===== src/rtl/cpu_defs.sv =====
// Shared definitions for the pipeline hazard unit: forwarding select codes,
// divider stall FSM state encoding and a small forwarding-select helper.
package cpu_defs;

    // Forwarding mux select codes (operand source for E-stage / HI-LO reads)
    localparam logic [1:0] FWD_REG = 2'b00;
    localparam logic [1:0] FWD_WB  = 2'b01;
    localparam logic [1:0] FWD_MEM = 2'b10;

    // Divider stall FSM states
    typedef enum logic {
        DIV_IDLE = 1'b0,
        DIV_RUN  = 1'b1
    } divState_t;

    // M beats W: the younger result in M is the most recent write
    function automatic logic [1:0] fwdSel(input logic hitM, input logic hitW);
        if (hitM)      return FWD_MEM;
        else if (hitW) return FWD_WB;
        else           return FWD_REG;
    endfunction

endpackage


===== src/rtl/div_stall_fsm.sv =====
// Multi-cycle divider occupancy tracker. Counts unstalled cycles of a div/divu
// sitting in E and flags the final cycle so the pipe can release.
module div_stall_fsm
    import cpu_defs::*;
#(
    parameter int DIV_CYCLES = 32,
    parameter int CNT_W      = 6
) (
    input  logic clk,
    input  logic rst,
    input  logic divE,
    input  logic excM,
    input  logic memStall,
    output logic div_busy,
    output logic div_done
);

    localparam logic [CNT_W-1:0] LAST_CNT = CNT_W'(DIV_CYCLES - 1);

    divState_t        state;
    divState_t        stateNext;
    logic [CNT_W-1:0] cnt;
    logic [CNT_W-1:0] cntNext;

    // State register: async reset drops any divide in flight immediately
    always_ff @(posedge clk or posedge rst) begin
        if (rst) begin
            state <= DIV_IDLE;
            cnt   <= '0;
        end else begin
            // NOTE: non-blocking so every flop samples pre-edge values, independent of statement order.
            state <= stateNext;
            cnt   <= cntNext;
        end
    end

    // Next state: exception aborts, memory stall freezes, otherwise count
    always_comb begin
        // NOTE: defaults first so every path assigns both signals and no latch is inferred.
        stateNext = state;
        cntNext   = cnt;
        if (excM) begin
            stateNext = DIV_IDLE;
            cntNext   = '0;
        end else if (!memStall) begin
            unique case (state)
                DIV_IDLE: begin
                    if (divE) begin
                        stateNext = DIV_RUN;
                        cntNext   = CNT_W'(1);
                    end
                end
                DIV_RUN: begin
                    if (cnt == LAST_CNT) begin
                        stateNext = DIV_IDLE;
                        cntNext   = '0;
                    end else begin
                        cntNext = cnt + CNT_W'(1);
                    end
                end
                default: begin
                    stateNext = DIV_IDLE;
                    cntNext   = '0;
                end
            endcase
        end
    end

    // Outputs: busy from the first cycle the div sits in E; done on the last unstalled cycle
    always_comb begin
        div_busy = ((state == DIV_IDLE) && divE) || (state == DIV_RUN);
        div_done = (state == DIV_RUN) && (cnt == LAST_CNT) && !memStall;
    end

endmodule


===== src/rtl/hazard_ctrl.sv =====
// Pipeline hazard controller for the 5-stage core: combinational forwarding
// selects plus fixed-priority stall/flush generation (exception, memory,
// divider, load-use/branch).
module hazard_ctrl
    import cpu_defs::*;
#(
    parameter int REG_AW     = 5,
    parameter int DIV_CYCLES = 32,
    parameter int CNT_W      = 6
) (
    input  logic              clk,
    input  logic              rst,
    // D stage
    input  logic [REG_AW-1:0] rsD,
    input  logic [REG_AW-1:0] rtD,
    input  logic              branchD,
    input  logic              jrD,
    output logic              forwardaD,
    output logic              forwardbD,
    // E stage
    input  logic [REG_AW-1:0] rsE,
    input  logic [REG_AW-1:0] rtE,
    input  logic [REG_AW-1:0] writeregE,
    input  logic              regwriteE,
    input  logic              memtoregE,
    input  logic [1:0]        hilo_readE,
    input  logic              divE,
    output logic [1:0]        forwardaE,
    output logic [1:0]        forwardbE,
    output logic [1:0]        forwardhiE,
    output logic [1:0]        forwardloE,
    // M stage
    input  logic [REG_AW-1:0] writeregM,
    input  logic              regwriteM,
    input  logic              memtoregM,
    input  logic              hi_writeM,
    input  logic              lo_writeM,
    input  logic              excM,
    // W stage
    input  logic [REG_AW-1:0] writeregW,
    input  logic              regwriteW,
    input  logic              hi_writeW,
    input  logic              lo_writeW,
    // Memories
    input  logic              i_stall,
    input  logic              d_stall,
    // Pipe control
    output logic              stallF,
    output logic              stallD,
    output logic              stallE,
    output logic              stallM,
    output logic              stallW,
    output logic              flushD,
    output logic              flushE,
    output logic              flushM,
    output logic              div_busy,
    output logic              div_done
);

    logic memStall;
    logic lwStall;
    logic brStall;
    logic hitMrsE, hitWrsE, hitMrtE, hitWrtE;
    logic exDepD, memDepD;

    assign memStall = i_stall | d_stall;

    // GPR forwarding into E; register 0 never matches
    assign hitMrsE = (rsE != '0) && (rsE == writeregM) && regwriteM;
    assign hitWrsE = (rsE != '0) && (rsE == writeregW) && regwriteW;
    assign hitMrtE = (rtE != '0) && (rtE == writeregM) && regwriteM;
    assign hitWrtE = (rtE != '0) && (rtE == writeregW) && regwriteW;

    assign forwardaE  = fwdSel(hitMrsE, hitWrsE);
    assign forwardbE  = fwdSel(hitMrtE, hitWrtE);
    assign forwardhiE = fwdSel(hilo_readE[1] & hi_writeM, hilo_readE[1] & hi_writeW);
    assign forwardloE = fwdSel(hilo_readE[0] & lo_writeM, hilo_readE[0] & lo_writeW);

    // Branch comparator operands in D take the M ALU result
    assign forwardaD = (rsD != '0) && (rsD == writeregM) && regwriteM;
    assign forwardbD = (rtD != '0) && (rtD == writeregM) && regwriteM;

    // Load-use: the load in E has no data until after M
    assign lwStall = memtoregE && (rtE != '0) && ((rtE == rsD) || (rtE == rtD));

    // Branch/jr resolve in D, so they wait on an ALU result in E or a load in M
    assign exDepD  = regwriteE && (writeregE != '0) && ((writeregE == rsD) || (writeregE == rtD));
    assign memDepD = memtoregM && (writeregM != '0) && ((writeregM == rsD) || (writeregM == rtD));
    assign brStall = (branchD || jrD) && (exDepD || memDepD);

    div_stall_fsm #(
        .DIV_CYCLES(DIV_CYCLES),
        .CNT_W     (CNT_W)
    ) uDivFsm (
        .clk     (clk),
        .rst     (rst),
        .divE    (divE),
        .excM    (excM),
        .memStall(memStall),
        .div_busy(div_busy),
        .div_done(div_done)
    );

    // Fixed-priority stall/flush arbitration: exception > memory > divider > load/branch
    always_comb begin
        stallF = 1'b0;
        stallD = 1'b0;
        stallE = 1'b0;
        stallM = 1'b0;
        stallW = 1'b0;
        flushD = 1'b0;
        flushE = 1'b0;
        flushM = 1'b0;
        if (excM) begin
            flushD = 1'b1;
            flushE = 1'b1;
            flushM = 1'b1;
        end else if (memStall) begin
            stallF = 1'b1;
            stallD = 1'b1;
            stallE = 1'b1;
            stallM = 1'b1;
            stallW = 1'b1;
        end else if (div_busy && !div_done) begin
            // div holds E; feed bubbles into M behind it
            stallF = 1'b1;
            stallD = 1'b1;
            stallE = 1'b1;
            flushM = 1'b1;
        end else if (lwStall || brStall) begin
            stallF = 1'b1;
            stallD = 1'b1;
            flushE = 1'b1;
        end
    end

endmodule


===== config.mk =====
export PLATFORM = asap7
export DESIGN_NAME = hazard_ctrl
export DESIGN_NICKNAME = d
export VERILOG_FILES = /design/src/rtl/cpu_defs.sv /design/src/rtl/div_stall_fsm.sv /design/src/rtl/hazard_ctrl.sv
export SDC_FILE = /design/constraint.sdc
export NUM_CORES = 1
export LEC_CHECK = 0
export ABC_AREA = 1
export BUFFER_PORTS_ARGS = -buffer_cell BUFx2_ASAP7_75t_R
export CAP_MARGIN = 40
export CORE_MARGIN = 2
export CORE_UTILIZATION = 53
export CORNER = TC
export DETAILED_ROUTE_END_ITERATION = 7
export GPL_TIMING_DRIVEN = 0
export PLACE_DENSITY = 0.88
export SYNTH_ARGS = -nofsm -noshare
export SYNTH_HDL_FRONTEND = slang
export SYNTH_SLANG_ARGS = --single-unit

===== constraint.sdc =====
# times in ps, capacitances in fF
create_clock -name clk -period 360 [get_ports clk]
set_input_delay 36 -clock clk [delete_from_list [all_inputs] [get_ports clk]]
set_output_delay 36 -clock clk [all_outputs]
set_load 10 [all_outputs]

# [Yosys cells after proc, flatten, opt, wreduce, memory -nomap -nowiden]
# Index checks and enable logic that the tools add are counted.
[totals] register_bits=7 latch_bits=0 mem_bits_rw=0 romBits=0 in_bits=54 wordCells=96 n_memories=0
[op_classes] addsub=1 n_mul=0 div_mod_pow=0 n_lt_le_gt_ge=0 eq_ne=15 shifts=0 muxes=33 n_bitwise=6 reduce_logical=39
[ops] op="5-bit == test" n=12
[ops] op="5-bit nonzero test" n=6
[ops] op="6-bit two-way mux" n=4
[ops] op="1-bit logical AND" n=23
[ops] op="1-bit two-way mux" n=23
[ops] op="6-bit one-hot mux with 2 select lines" n=1
[ops] op="2-bit two-way mux" n=4
[ops] op="1-bit logical OR" n=7
[ops] op="6-bit by 1-bit adder with 6-bit output (second input constant)" n=1
[ops] op="6-bit by 5-bit == test with 1-bit output (second input constant)" n=1
[ops] op="1-bit AND" n=4
[ops] op="3-bit != test (second input constant)" n=1
[ops] op="1-bit logical NOT" n=2
[ops] op="2-bit != test (second input constant)" n=1
[ops] op="1-bit one-hot mux with 2 select lines" n=1
[ops] op="2-bit AND reduction" n=1
[ops] op="1-bit NOT" n=1
[ops] op="1-bit OR" n=1

# [Depth between registers and ports, before layout]
# Gate-level depths: netlist of run 1.
[depth] word_depth=10 ltp_mapped=9 depth_no_buf=7

# [Cells and area by module]
# A second synthesis of run 1 with hierarchy kept.
[unflattened] cells_unflattened=185 area_unflattened_um2=22.891
[modules_own_cells] module="hazard_ctrl" n_inst=1 cells_each=134 area_each_um2=16.038 seq_area_each_um2=0.000
[modules_own_cells] module="div_stall_fsm" n_inst=1 cells_each=51 area_each_um2=6.853 seq_area_each_um2=2.654

# [Least setup slack after synthesis of run 1]
# Ideal clock, no wire load.
[synth_path] path_kind="register to output" from="register uDivFsm.state" to="output port stallF" arrival_time_ps=286.5 slack_ps=37.5 path_stages_with_launch=8 cell_sequence="DFFASRHQNx1 INVx2 OR2x2 BUFx3 OR3x1 OAI21x1 AOI21x1 BUFx2"
[synth_between] elab_chain_len=7 word_cells_on_any_way=10 classes_between="mux (3); bitwise (1); reduce/logical (6)"
[synth_lines] element="start: declaration" line_no="div_stall_fsm.sv:20" rtl="divState_t state;"
[synth_lines] element="start signal: assignment" line_no="div_stall_fsm.sv:32" rtl="state <= stateNext;"
[synth_lines] element="1-bit NOT" line_no="div_stall_fsm.sv:71" rtl="div_busy = ((state == DIV_IDLE) && divE) || (state == DIV_RUN);"
[synth_lines] element="1-bit logical AND" line_no="div_stall_fsm.sv:71"
[synth_lines] element="1-bit logical OR *" line_no="div_stall_fsm.sv:71"
[synth_lines] element="named net div_busy" line_no="hazard_ctrl.sv:56" rtl="output logic div_busy,"
[synth_lines] element="1-bit logical AND *" line_no="hazard_ctrl.sv:124" rtl="end else if (div_busy && !div_done) begin"
[synth_lines] element="1-bit two-way mux * (3 in a row)"
[synth_lines] element="end: declaration" line_no="hazard_ctrl.sv:48" rtl="output logic stallF,"
# Mark *: on every way through the listed nets, which the timed path passes. The rest lies on a longest branch.

# [Worst setup path after layout of run 1]
[layout_path] from="register uDivFsm.cnt[1]" to="output port stallF"
[layout_between] elab_chain_len=8
[layout_lines] element="start: declaration" line_no="div_stall_fsm.sv:22" rtl="logic [CNT_W-1:0] cnt;"
[layout_lines] element="start signal: assignment" line_no="div_stall_fsm.sv:33" rtl="cnt <= cntNext;"
[layout_lines] element="6-bit by 5-bit == test with 1-bit output" line_no="div_stall_fsm.sv:72" rtl="div_done = (state == DIV_RUN) && (cnt == LAST_CNT) && !memStall;"
[layout_lines] element="1-bit logical AND (2 in a row)" line_no="div_stall_fsm.sv:72"
[layout_lines] element="1-bit logical NOT" line_no="hazard_ctrl.sv:124"
[layout_lines] element="1-bit logical AND" line_no="hazard_ctrl.sv:124"
[layout_lines] element="1-bit two-way mux" line_no="hazard_ctrl.sv:124"
[layout_lines] element="1-bit two-way mux" line_no="hazard_ctrl.sv:118" rtl="end else if (memStall) begin"
[layout_lines] element="1-bit two-way mux" line_no="hazard_ctrl.sv:114" rtl="if (excM) begin"
# Every way passes these cells.

==> results of run 1 <==
[worst register-to-register path, delay by kind of cell (launching register included)]
family                 cells  stage delay, ps
buffers and inverters      3              51
and+or+nand+nor            2              48
AOI/OAI and AO/OA          3              58
DFF                        1              73
[cells in the mapped netlist]
cell type and number:
INVx6 1, NOR2x2 1, TIEHIx1 1, XNOR2x2 30, OR3x1 7, OA21x2 3, XOR2x2 18, AND2x4 1
DFFASRHQNx1 7, OAI21x1 6, OR4x1 5, AND3x1 7, AND5x1 1, NAND3x1 3, NAND2x1 14, NAND2x2 1
AOI21x1 6, OA211x2 2, OR5x1 3, AO21x1 3, INVx3 1, INVx2 2, NOR2x1 14, OR2x2 5
BUFx2 6, INVx1 15, NOR3x1 3, BUFx3 6, AND2x2 5
[layout by cell type (no fill, tap or decap), drive strengths merged]
master     Yosys  layout
AOI21          6       6
AND5           1       1
NAND3          3       3
NOR3           3       3
OA21           3       3
DFFASRHQN      7       7
OR5            3       3
OR4            5       5
OR3            7       7
OA211          2       2
TIEHI          1       7
NOR2          15      15
XOR2          18      18
BUF           12      83
AND3           7       7
OAI21          6       6
NAND2         15      15
INV           19      19
AND2           6       6
OR2            5       5
AO21           3       3
XNOR2         30      30
[final cells by class]
cell class	instances	area, sq um
Multi-Input combinational cell	138	16.8
Fill cell	207	9.04
Timing Repair Buffer	67	4.88
Sequential cell	7	2.65
Tap cell	44	1.28
Buffer	12	0.962
Inverter	19	0.962
Tie cell	7	0.306
Clock buffer	4	0.292
[cell families after synthesis]
logic type | Yosys count | share of synthesized area
simple gates | 70 | 0.323
flops | 7 | 0.124
buf+inv | 31 | 0.0897
compound gates | 20 | 0.103
xor+xnor | 48 | 0.359
other cells | 1 | 0.00204
[sequential cells by signal (all words and copies together) (netlist names)]
name / cells
uDivFsm.cnt: 6
uDivFsm.state: 1
[report_power, final]
part	total, uW	internal (uW)	switching, uW
Clock	19.0	11.1	7.88
Combinational	78.7	39.5	39.2
Sequential	15.0	14.2	0.816
Total	113	64.8	47.9
[through the flow]
stage | worst slack [ps] | power [uW]
3_5_place_dp | 59.7 | 94.4
3_3_place_gp | 60.0 | 93.8
2_1_floorplan | 37.5 | 73.7
6_report | 17.9 | 113
5_1_grt | 8.88 | 117
4_1_cts | 16.9 | 114
[final timing paths]
| path | end | slack, ps | from |
|---|---|---|---|
| hold / removal | uDivFsm.state$_DFFE_PP0P_ | 9 | rst |
| hold reg to reg | uDivFsm.cnt[5]$_DFFE_PP0P_ | 59 | uDivFsm.cnt[5]$_DFFE_PP0P_ |
| setup reg to reg | uDivFsm.cnt[4]$_DFFE_PP0P_ | 112 | uDivFsm.state$_DFFE_PP0P_ |
| max in group asynchronous | uDivFsm.cnt[5]$_DFFE_PP0P_ | 336 | rst |
| setup / recovery | stallF | 18 | uDivFsm.cnt[1]$_DFFE_PP0P_ |
| min in group clk | uDivFsm.state$_DFFE_PP0P_ | 31 | i_stall |
[layer usage]
metal | part of all wire | up-vias | global-route usage
M1 | - | 709 | -
M4 | 0.11 | 47 | 0.0314
M2 | 0.34 | 850 | 0.0984
M6 | 0 | 0 | 0
M7 | 0 | - | 0
M3 | 0.47 | 109 | 0.116
M5 | 0.079 | 0 | 0.0243
==> impl_metrics.json, run 1 <==
{
  "holdCritPathClass": "primary input to asynchronous set/reset pin",
  "num_antenna_cells": 0,
  "critPathBufInv": 3,
  "slowest_delay_ps": 73,
  "port-buffer-count": 67,
  "drive_gt1_frac": 0.602,
  "tightest_slew_ps": 57.2,
  "tns_ps": 0,
  "powerDensity_nw_per_um2": 4000,
  "grt_max_degree": 8,
  "slew_viol_final": 0,
  "std_cell_rows": 22,
  "wl_m2_um": 168,
  "grt_pass1_wl_um": 791,
  "netlist_top_cells_area": "XNOR2x2, XOR2x2, DFFASRHQNx1",
  "cpLargestDelayFamily": "simple AND/OR/NAND/NOR gates",
  "reg2reg_depth": 8,
  "cts.sinks": 7,
  "avgSynthCellArea_sq_um": 0.121,
  "die_w_um": 10.4,
  "fin_area_sq_um": 28.2,
  "firstDrtPassIters": 2,
  "h-tree-depth": 1,
  "avgViaCountPerCell": 5.76,
  "final_core_util": 0.757,
  "first_iter_violations": 5,
  "wl_m3_um": 230,
  "cts-buffers-inserted": 3,
  "root_buffer": "BUFx2",
  "timing.final.crit_share": 0.950,
  "netlist.area_leader.share": 0.224,
  "yosysSeqAreaShare": 0.124,
  "max-slew-margin-rel": 0.821,
  "vias": 1715,
  "cp.arrival_ps": 306,
  "fin_nets": 309,
  "worst_setup_path_start_kind": "flop",
  "finalHoldViolations": 0,
  "start_util": 0.576,
  "synthCells": 177,
  "rsz0062_at_grt": "false",
  "core_sq_um": 37.2,
  "crit_type": "flop to primary output",
  "layout.cells.non_filler": 298,
  "area_growth_pct": 31.3,
  "ctsResizeCount": 0,
  "period_needed_ps": 342,
  "ant_nets": 0,
  "synth-seq-cells": 7,
  "clk_pin_slew_worst_paths_ps": 14,
  "cp.depth": 8,
  "status": "complete, no violations",
  "grt_pass1_vias": 1718,
  "die_h_um": 10.4,
  "path_max_fanout": 3,
  "ir_drop_mv": 1.27,
  "max_freq_mhz": 2920,
  "synth_top_cell_by_area": "XNOR2x2",
  "clockBufferDepth": 2,
  "drc": 0,
  "skew_ps": 1.90,
  "post-cts-setup-buffers": 0,
  "wl_um": 491,
  "io_pins": 74,
  "power_leakage_uw": 0.0215,
  "critPathSlowestCell": "DFFASRHQNx1",
  "grt_use_total": 0.0555,
  "dpl.cell_count": 294,
  "worstPathRequired_ps": 324,
  "synth_area_sq_um": 21.4,
  "hpwlAfterDp_um": 456,
  "dpl_cell_area_sq_um": 27.9,
  "globalplace.congestion": 0.549,
  "maxCapViolCount": 0,
  "clk_latency_ps": 36,
  "path_cells": "INVx6 > NAND2x2 > OR3x1 > OR3x1 > OAI21x1 > AOI21x1 > BUFx2 > BUFx2",
  "hold_buffers": 0,
  "wl_m4_um": 52,
  "hold_slack_ps": 8.81,
  "grt_overflow": 0,
  "setup_violations": 0,
  "endpoint_kind": "primary output",
  "wire_per_inst_um": 1.65,
  "ys_types": 29,
  "yosys_warnings": 1,
  "die_area_sq_um": 107,
  "cts_tree": "built"
}
Note: power is estimated with default switching activity, not from simulation.
==> inputs of run 2 (changes only) <==
- GPL_TIMING_DRIVEN: 0 -> not set
==> run 2 against run 1 <==
Net effect: clock-buffer cell count unchanged; worst setup slack improved by 1.2 ps; routed wire length up 2.0%; combinational power is 2% lower; first-iteration DRC count increased to 5.2 times the previous value; via count is 1.6% higher; critical endpoint is now flushE; largest cell class unchanged; clock skew increased by 0.42 ps; non-clock buffer count fell by 6; largest power group unchanged; sequential share of layout area grew 0.18 points; total power decreased by 0.52%; global-route usage increased by 0.089 points; critical path depth unchanged.
==> impl_metrics.json, run 2 (same netlist as run 1, synthesis figures left out) <==
{
  "status": "complete, no violations",
  "cts.sinks": 7,
  "vias": 1742,
  "h-tree-depth": 1,
  "die_h_um": 10.4,
  "avgViaCountPerCell": 5.97,
  "path_cells": "INVx6 > NAND2x2 > OR3x1 > OR3x1 > OAI21x1 > NOR2x2 > AOI21x1 > BUFx2",
  "globalplace.congestion": 0.548,
  "layout.cells.non_filler": 292,
  "die_area_sq_um": 107,
  "wl_um": 501,
  "hold_slack_ps": 7.27,
  "core_sq_um": 37.2,
  "powerDensity_nw_per_um2": 4060,
  "std_cell_rows": 22,
  "top_regs": "uDivFsm.cnt: 6 flops, uDivFsm.state: 1 flops",
  "path_max_fanout": 3,
  "io_pins": 74,
  "timing.final.crit_share": 0.947,
  "tns_ps": 0,
  "clk_pin_slew_worst_paths_ps": 16,
  "fill_cells": 194,
  "holdCritPathClass": "primary input to asynchronous set/reset pin",
  "cpLargestDelayFamily": "simple AND/OR/NAND/NOR gates",
  "root_buffer": "BUFx2",
  "start_util": 0.576,
  "final_cell_mix": "BUFx2, XNOR2x2, XOR2x2",
  "fin_area_sq_um": 27.6,
  "clockBufferDepth": 2,
  "grt_pass1_wl_um": 812,
  "worstPathRequired_ps": 324,
  "cpMostUsedCell": "OR3x1",
  "ir_drop_mv": 1.17,
  "clk_latency_ps": 38,
  "setup_violations": 0,
  "slew_viol_final": 0,
  "cp.arrival_ps": 305,
  "final_common_cell": "BUFx2",
  "wl_m2_um": 159,
  "critPathSlowestCell": "DFFASRHQNx1",
  "largest_reg_flops": 6,
  "wl_m4_um": 59,
  "dpl_cell_area_sq_um": 27.4,
  "finalHoldViolations": 0,
  "port-buffer-count": 73,
  "ctsResizeCount": 0,
  "wire_per_inst_um": 1.72,
  "final_core_util": 0.743,
  "drc": 0,
  "max-slew-margin-rel": 0.817,
  "drive_gt1_frac": 0.593,
  "grt_use_total": 0.0564,
  "regMostFlops": "uDivFsm.cnt",
  "wl_m3_um": 234,
  "rsz0062_at_grt": "false",
  "grt_overflow": 0,
  "cts_tree": "built",
  "first_iter_violations": 26,
  "endpoint_kind": "primary output",
  "tightest_slew_ps": 58.6,
  "crit_type": "flop to primary output",
  "post-cts-setup-buffers": 0,
  "cts-buffers-inserted": 3,
  "critPathBufInv": 2,
  "hpwlAfterDp_um": 464,
  "firstDrtPassIters": 2,
  "grt_max_degree": 8,
  "power_leakage_uw": 0.0208,
  "period_needed_ps": 341,
  "num_antenna_cells": 0,
  "ant_nets": 0,
  "max_freq_mhz": 2930,
  "hold_buffers": 0,
  "fin_nets": 303,
  "skew_ps": 2.32,
  "die_w_um": 10.4,
  "area_growth_pct": 28.9,
  "maxCapViolCount": 0,
  "dpl.cell_count": 288,
  "worst_setup_path_start_kind": "flop",
  "grt_pass1_vias": 1747,
  "slowest_delay_ps": 73
}
==> run 2: worst register-to-register path, delay by kind of cell, from the launching register on <==
| family | cells | stage delay, ps |
|---|---|---|
| flip-flops | 1 | 73 |
| buffers and inverters | 1 | 14 |
| AO/OA/AOI/OAI | 1 | 27 |
| AND/OR/NAND/NOR | 5 | 120 |
==> run 2: stage by stage <==
stage          total power (uW)  setup WS, ps
6_report                    112          19.1
5_1_grt                     117          8.99
4_1_cts                     113          18.6
3_5_place_dp               93.0          60.6
3_3_place_gp               92.3          64.1
2_1_floorplan              73.7          37.5
==> run 2: final cells by class <==
class                           instances  area, sq um  area share
Inverter                               19        0.962      0.0348
Timing Repair Buffer                   73         5.32       0.193
Clock buffer                            4        0.292      0.0105
Sequential cell                         7         2.65      0.0960
Multi-Input combinational cell        138         16.8       0.609
Tap cell                               44         1.28      0.0464
Tie cell                                7        0.306      0.0111
==> run 2: per-layer routing <==
metal | global-route usage | vias up | part of all wire
M2 | 0.0980 | 867 | 0.32
M4 | 0.0336 | 45 | 0.12
M6 | 0 | 0 | 0
M3 | 0.115 | 131 | 0.47
M1 | - | 697 | -
M5 | 0.0288 | 2 | 0.094
M7 | 0 | - | 0
==> run 2: final timing paths <==
check / startpoint / endpoint / slack, ps / cells after the start
setup / recovery: uDivFsm.cnt[1]$_DFFE_PP0P_ / flushE / 19 / 8
hold / removal: rst / uDivFsm.cnt[3]$_DFFE_PP0P_ / 7 / 2
setup reg to reg: uDivFsm.cnt[1]$_DFFE_PP0P_ / uDivFsm.state$_DFFE_PP0P_ / 122 / 7
hold reg to reg: uDivFsm.cnt[5]$_DFFE_PP0P_ / uDivFsm.cnt[5]$_DFFE_PP0P_ / 60 / 1
max in group asynchronous: rst / uDivFsm.state$_DFFE_PP0P_ / 336 / 2
min in group clk: d_stall / uDivFsm.state$_DFFE_PP0P_ / 31 / 3
==> run 2: where the power goes <==
group / internal (uW) / leakage (uW) / switching [uW] / total (uW)
Clock: 11.2 / 0.000273 / 8.60 / 19.8
Combinational: 38.2 / 0.0195 / 39.2 / 77.4
Sequential: 14.2 / 0.00101 / 0.808 / 15.0
==> inputs of run 3 (changes only) <==
- CTS_CLUSTER_SIZE: not set -> 40
- MAX_ROUTING_LAYER: not set -> M5
==> run 3 against run 2 <==
Net effect: total power about the same; clock skew down 0.53 ps; cell count unchanged; fmax about the same; die area unchanged; global-route usage up 1.7 points; largest power group unchanged.
==> impl_metrics.json, run 3 (same netlist as run 1, synthesis figures left out) <==
{
  "port-buffer-count": 73,
  "rr_endpoint": "uDivFsm.state$_DFFE_PP0P_",
  "regMostFlops": "uDivFsm.cnt",
  "clk_pin_slew_worst_paths_ps": 15,
  "hpwlAfterDp_um": 474,
  "worst-r2r-setup-slack_ps": 122,
  "wl_m2_um": 161,
  "grt_use_total": 0.0735,
  "h-tree-depth": 1,
  "core_sq_um": 37.2,
  "die_h_um": 10.4,
  "first_iter_violations": 25,
  "crit_type": "flop to primary output",
  "skew_ps": 1.79,
  "avgViaCountPerCell": 5.79,
  "path_max_fanout": 3,
  "final_cell_mix": "BUFx2, XNOR2x2, XOR2x2",
  "grt_pass1_wl_um": 790,
  "io_pins": 74,
  "timing.final.crit_share": 0.947,
  "grt_max_degree": 8,
  "tns_ps": 0,
  "max-slew-margin-rel": 0.816,
  "wire_per_inst_um": 1.74,
  "maxCapViolCount": 0,
  "ir_drop_mv": 1.03,
  "ctsResizeCount": 0,
  "post-cts-setup-buffers": 0,
  "r2r-start": "uDivFsm.cnt[1]$_DFFE_PP0P_",
  "grt_pass1_vias": 1756,
  "slew_viol_final": 0,
  "status": "complete, no violations",
  "cts-buffers-inserted": 3,
  "wl_m3_um": 222,
  "vias": 1691,
  "endpoint_kind": "primary output",
  "holdCritPathClass": "primary input to asynchronous set/reset pin",
  "rsz0062_at_grt": "false",
  "root_buffer": "BUFx2",
  "ant_nets": 0,
  "num_antenna_cells": 0,
  "power_leakage_uw": 0.0208,
  "wl_um": 508,
  "finalWorstSetupSlack_ps": 19.0,
  "worst_setup_path_start_kind": "flop",
  "cp.arrival_ps": 305,
  "powerDensity_nw_per_um2": 4060,
  "reg2reg_depth": 7,
  "layout.cells.non_filler": 292,
  "die_w_um": 10.4,
  "std_cell_rows": 22,
  "drc": 0,
  "largest_reg_flops": 6,
  "max_freq_mhz": 2930,
  "place_ws_ps": 60.4,
  "worstPathRequired_ps": 324,
  "start_util": 0.576,
  "hold_slack_ps": 7.89,
  "finalHoldViolations": 0,
  "area_growth_pct": 28.9,
  "tightest_slew_ps": 58.8,
  "dpl.cell_count": 288,
  "clockBufferDepth": 2,
  "cts_tree": "built",
  "grt_overflow": 0,
  "firstDrtPassIters": 4,
  "fin_nets": 303,
  "hold_buffers": 0,
  "globalplace.congestion": 0.606,
  "die_area_sq_um": 107,
  "drive_gt1_frac": 0.593,
  "final_common_cell": "BUFx2",
  "setup_violations": 0,
  "p_total_uw": 112,
  "cts.sinks": 7,
  "wl_m4_um": 62,
  "period_needed_ps": 341,
  "top_regs": "uDivFsm.cnt: 6 flops, uDivFsm.state: 1 flops",
  "clk_latency_ps": 37,
  "worstSetupStartpoint": "uDivFsm.cnt[1]$_DFFE_PP0P_"
}
run 3: final cells by class:
class / count / area [sq um]
well taps: 44 / 1.28
inverters: 19 / 0.962
repair buffers: 73 / 5.32
fillers: 199 / 9.56
clock buffers: 4 / 0.292
tie cells: 7 / 0.306
multi-input cells: 138 / 16.8
flip-flops and latches: 7 / 2.65
run 3: metal layers:
| layer | up-vias | global-route usage | part of all wire |
|---|---|---|---|
| M7 | - | - | 0 |
| M6 | 0 | - | 0 |
| M5 | 0 | 0.0391 | 0.12 |
| M4 | 45 | 0.0329 | 0.12 |
| M3 | 125 | 0.109 | 0.44 |
| M2 | 824 | 0.0977 | 0.32 |
| M1 | 697 | - | - |
run 3: worst max-delay path, cell delays in order (launching register included):
cell,delay [ps]
DFFASRHQNx1,73
INVx6,14
NAND2x2,10
OR3x1,30
OR3x1,37
OAI21x1,26
NOR2x2,20
AOI21x1,15
BUFx2,39
run 3: worst max-delay path by stage:
stage,depth (start not counted),endpoint,slack [ps]
2_1_floorplan,7,stallF,37
3_3_place_gp,8,flushE,64
3_5_place_dp,8,flushE,60
4_1_cts,8,flushE,17
5_1_grt,8,flushE,8
6_report,8,flushE,19
run 3: per-stage QoR:
stage	area, sq um	util
global route	27.6	0.743
global placement	27.4	0.735
finish	27.6	0.743
detailed placement	27.4	0.735
CTS	27.6	0.743
floorplan	21.7	-
run 3: power breakdown:
| group | leakage [uW] | internal (uW) | total, uW | switching [uW] |
|---|---|---|---|---|
| registers | 0.00101 | 14.2 | 15.0 | 0.803 |
| clock network | 0.000273 | 11.2 | 19.7 | 8.52 |
| logic | 0.0195 | 38.2 | 77.5 | 39.2 |
| total | 0.0208 | 63.6 | 112 | 48.6 |
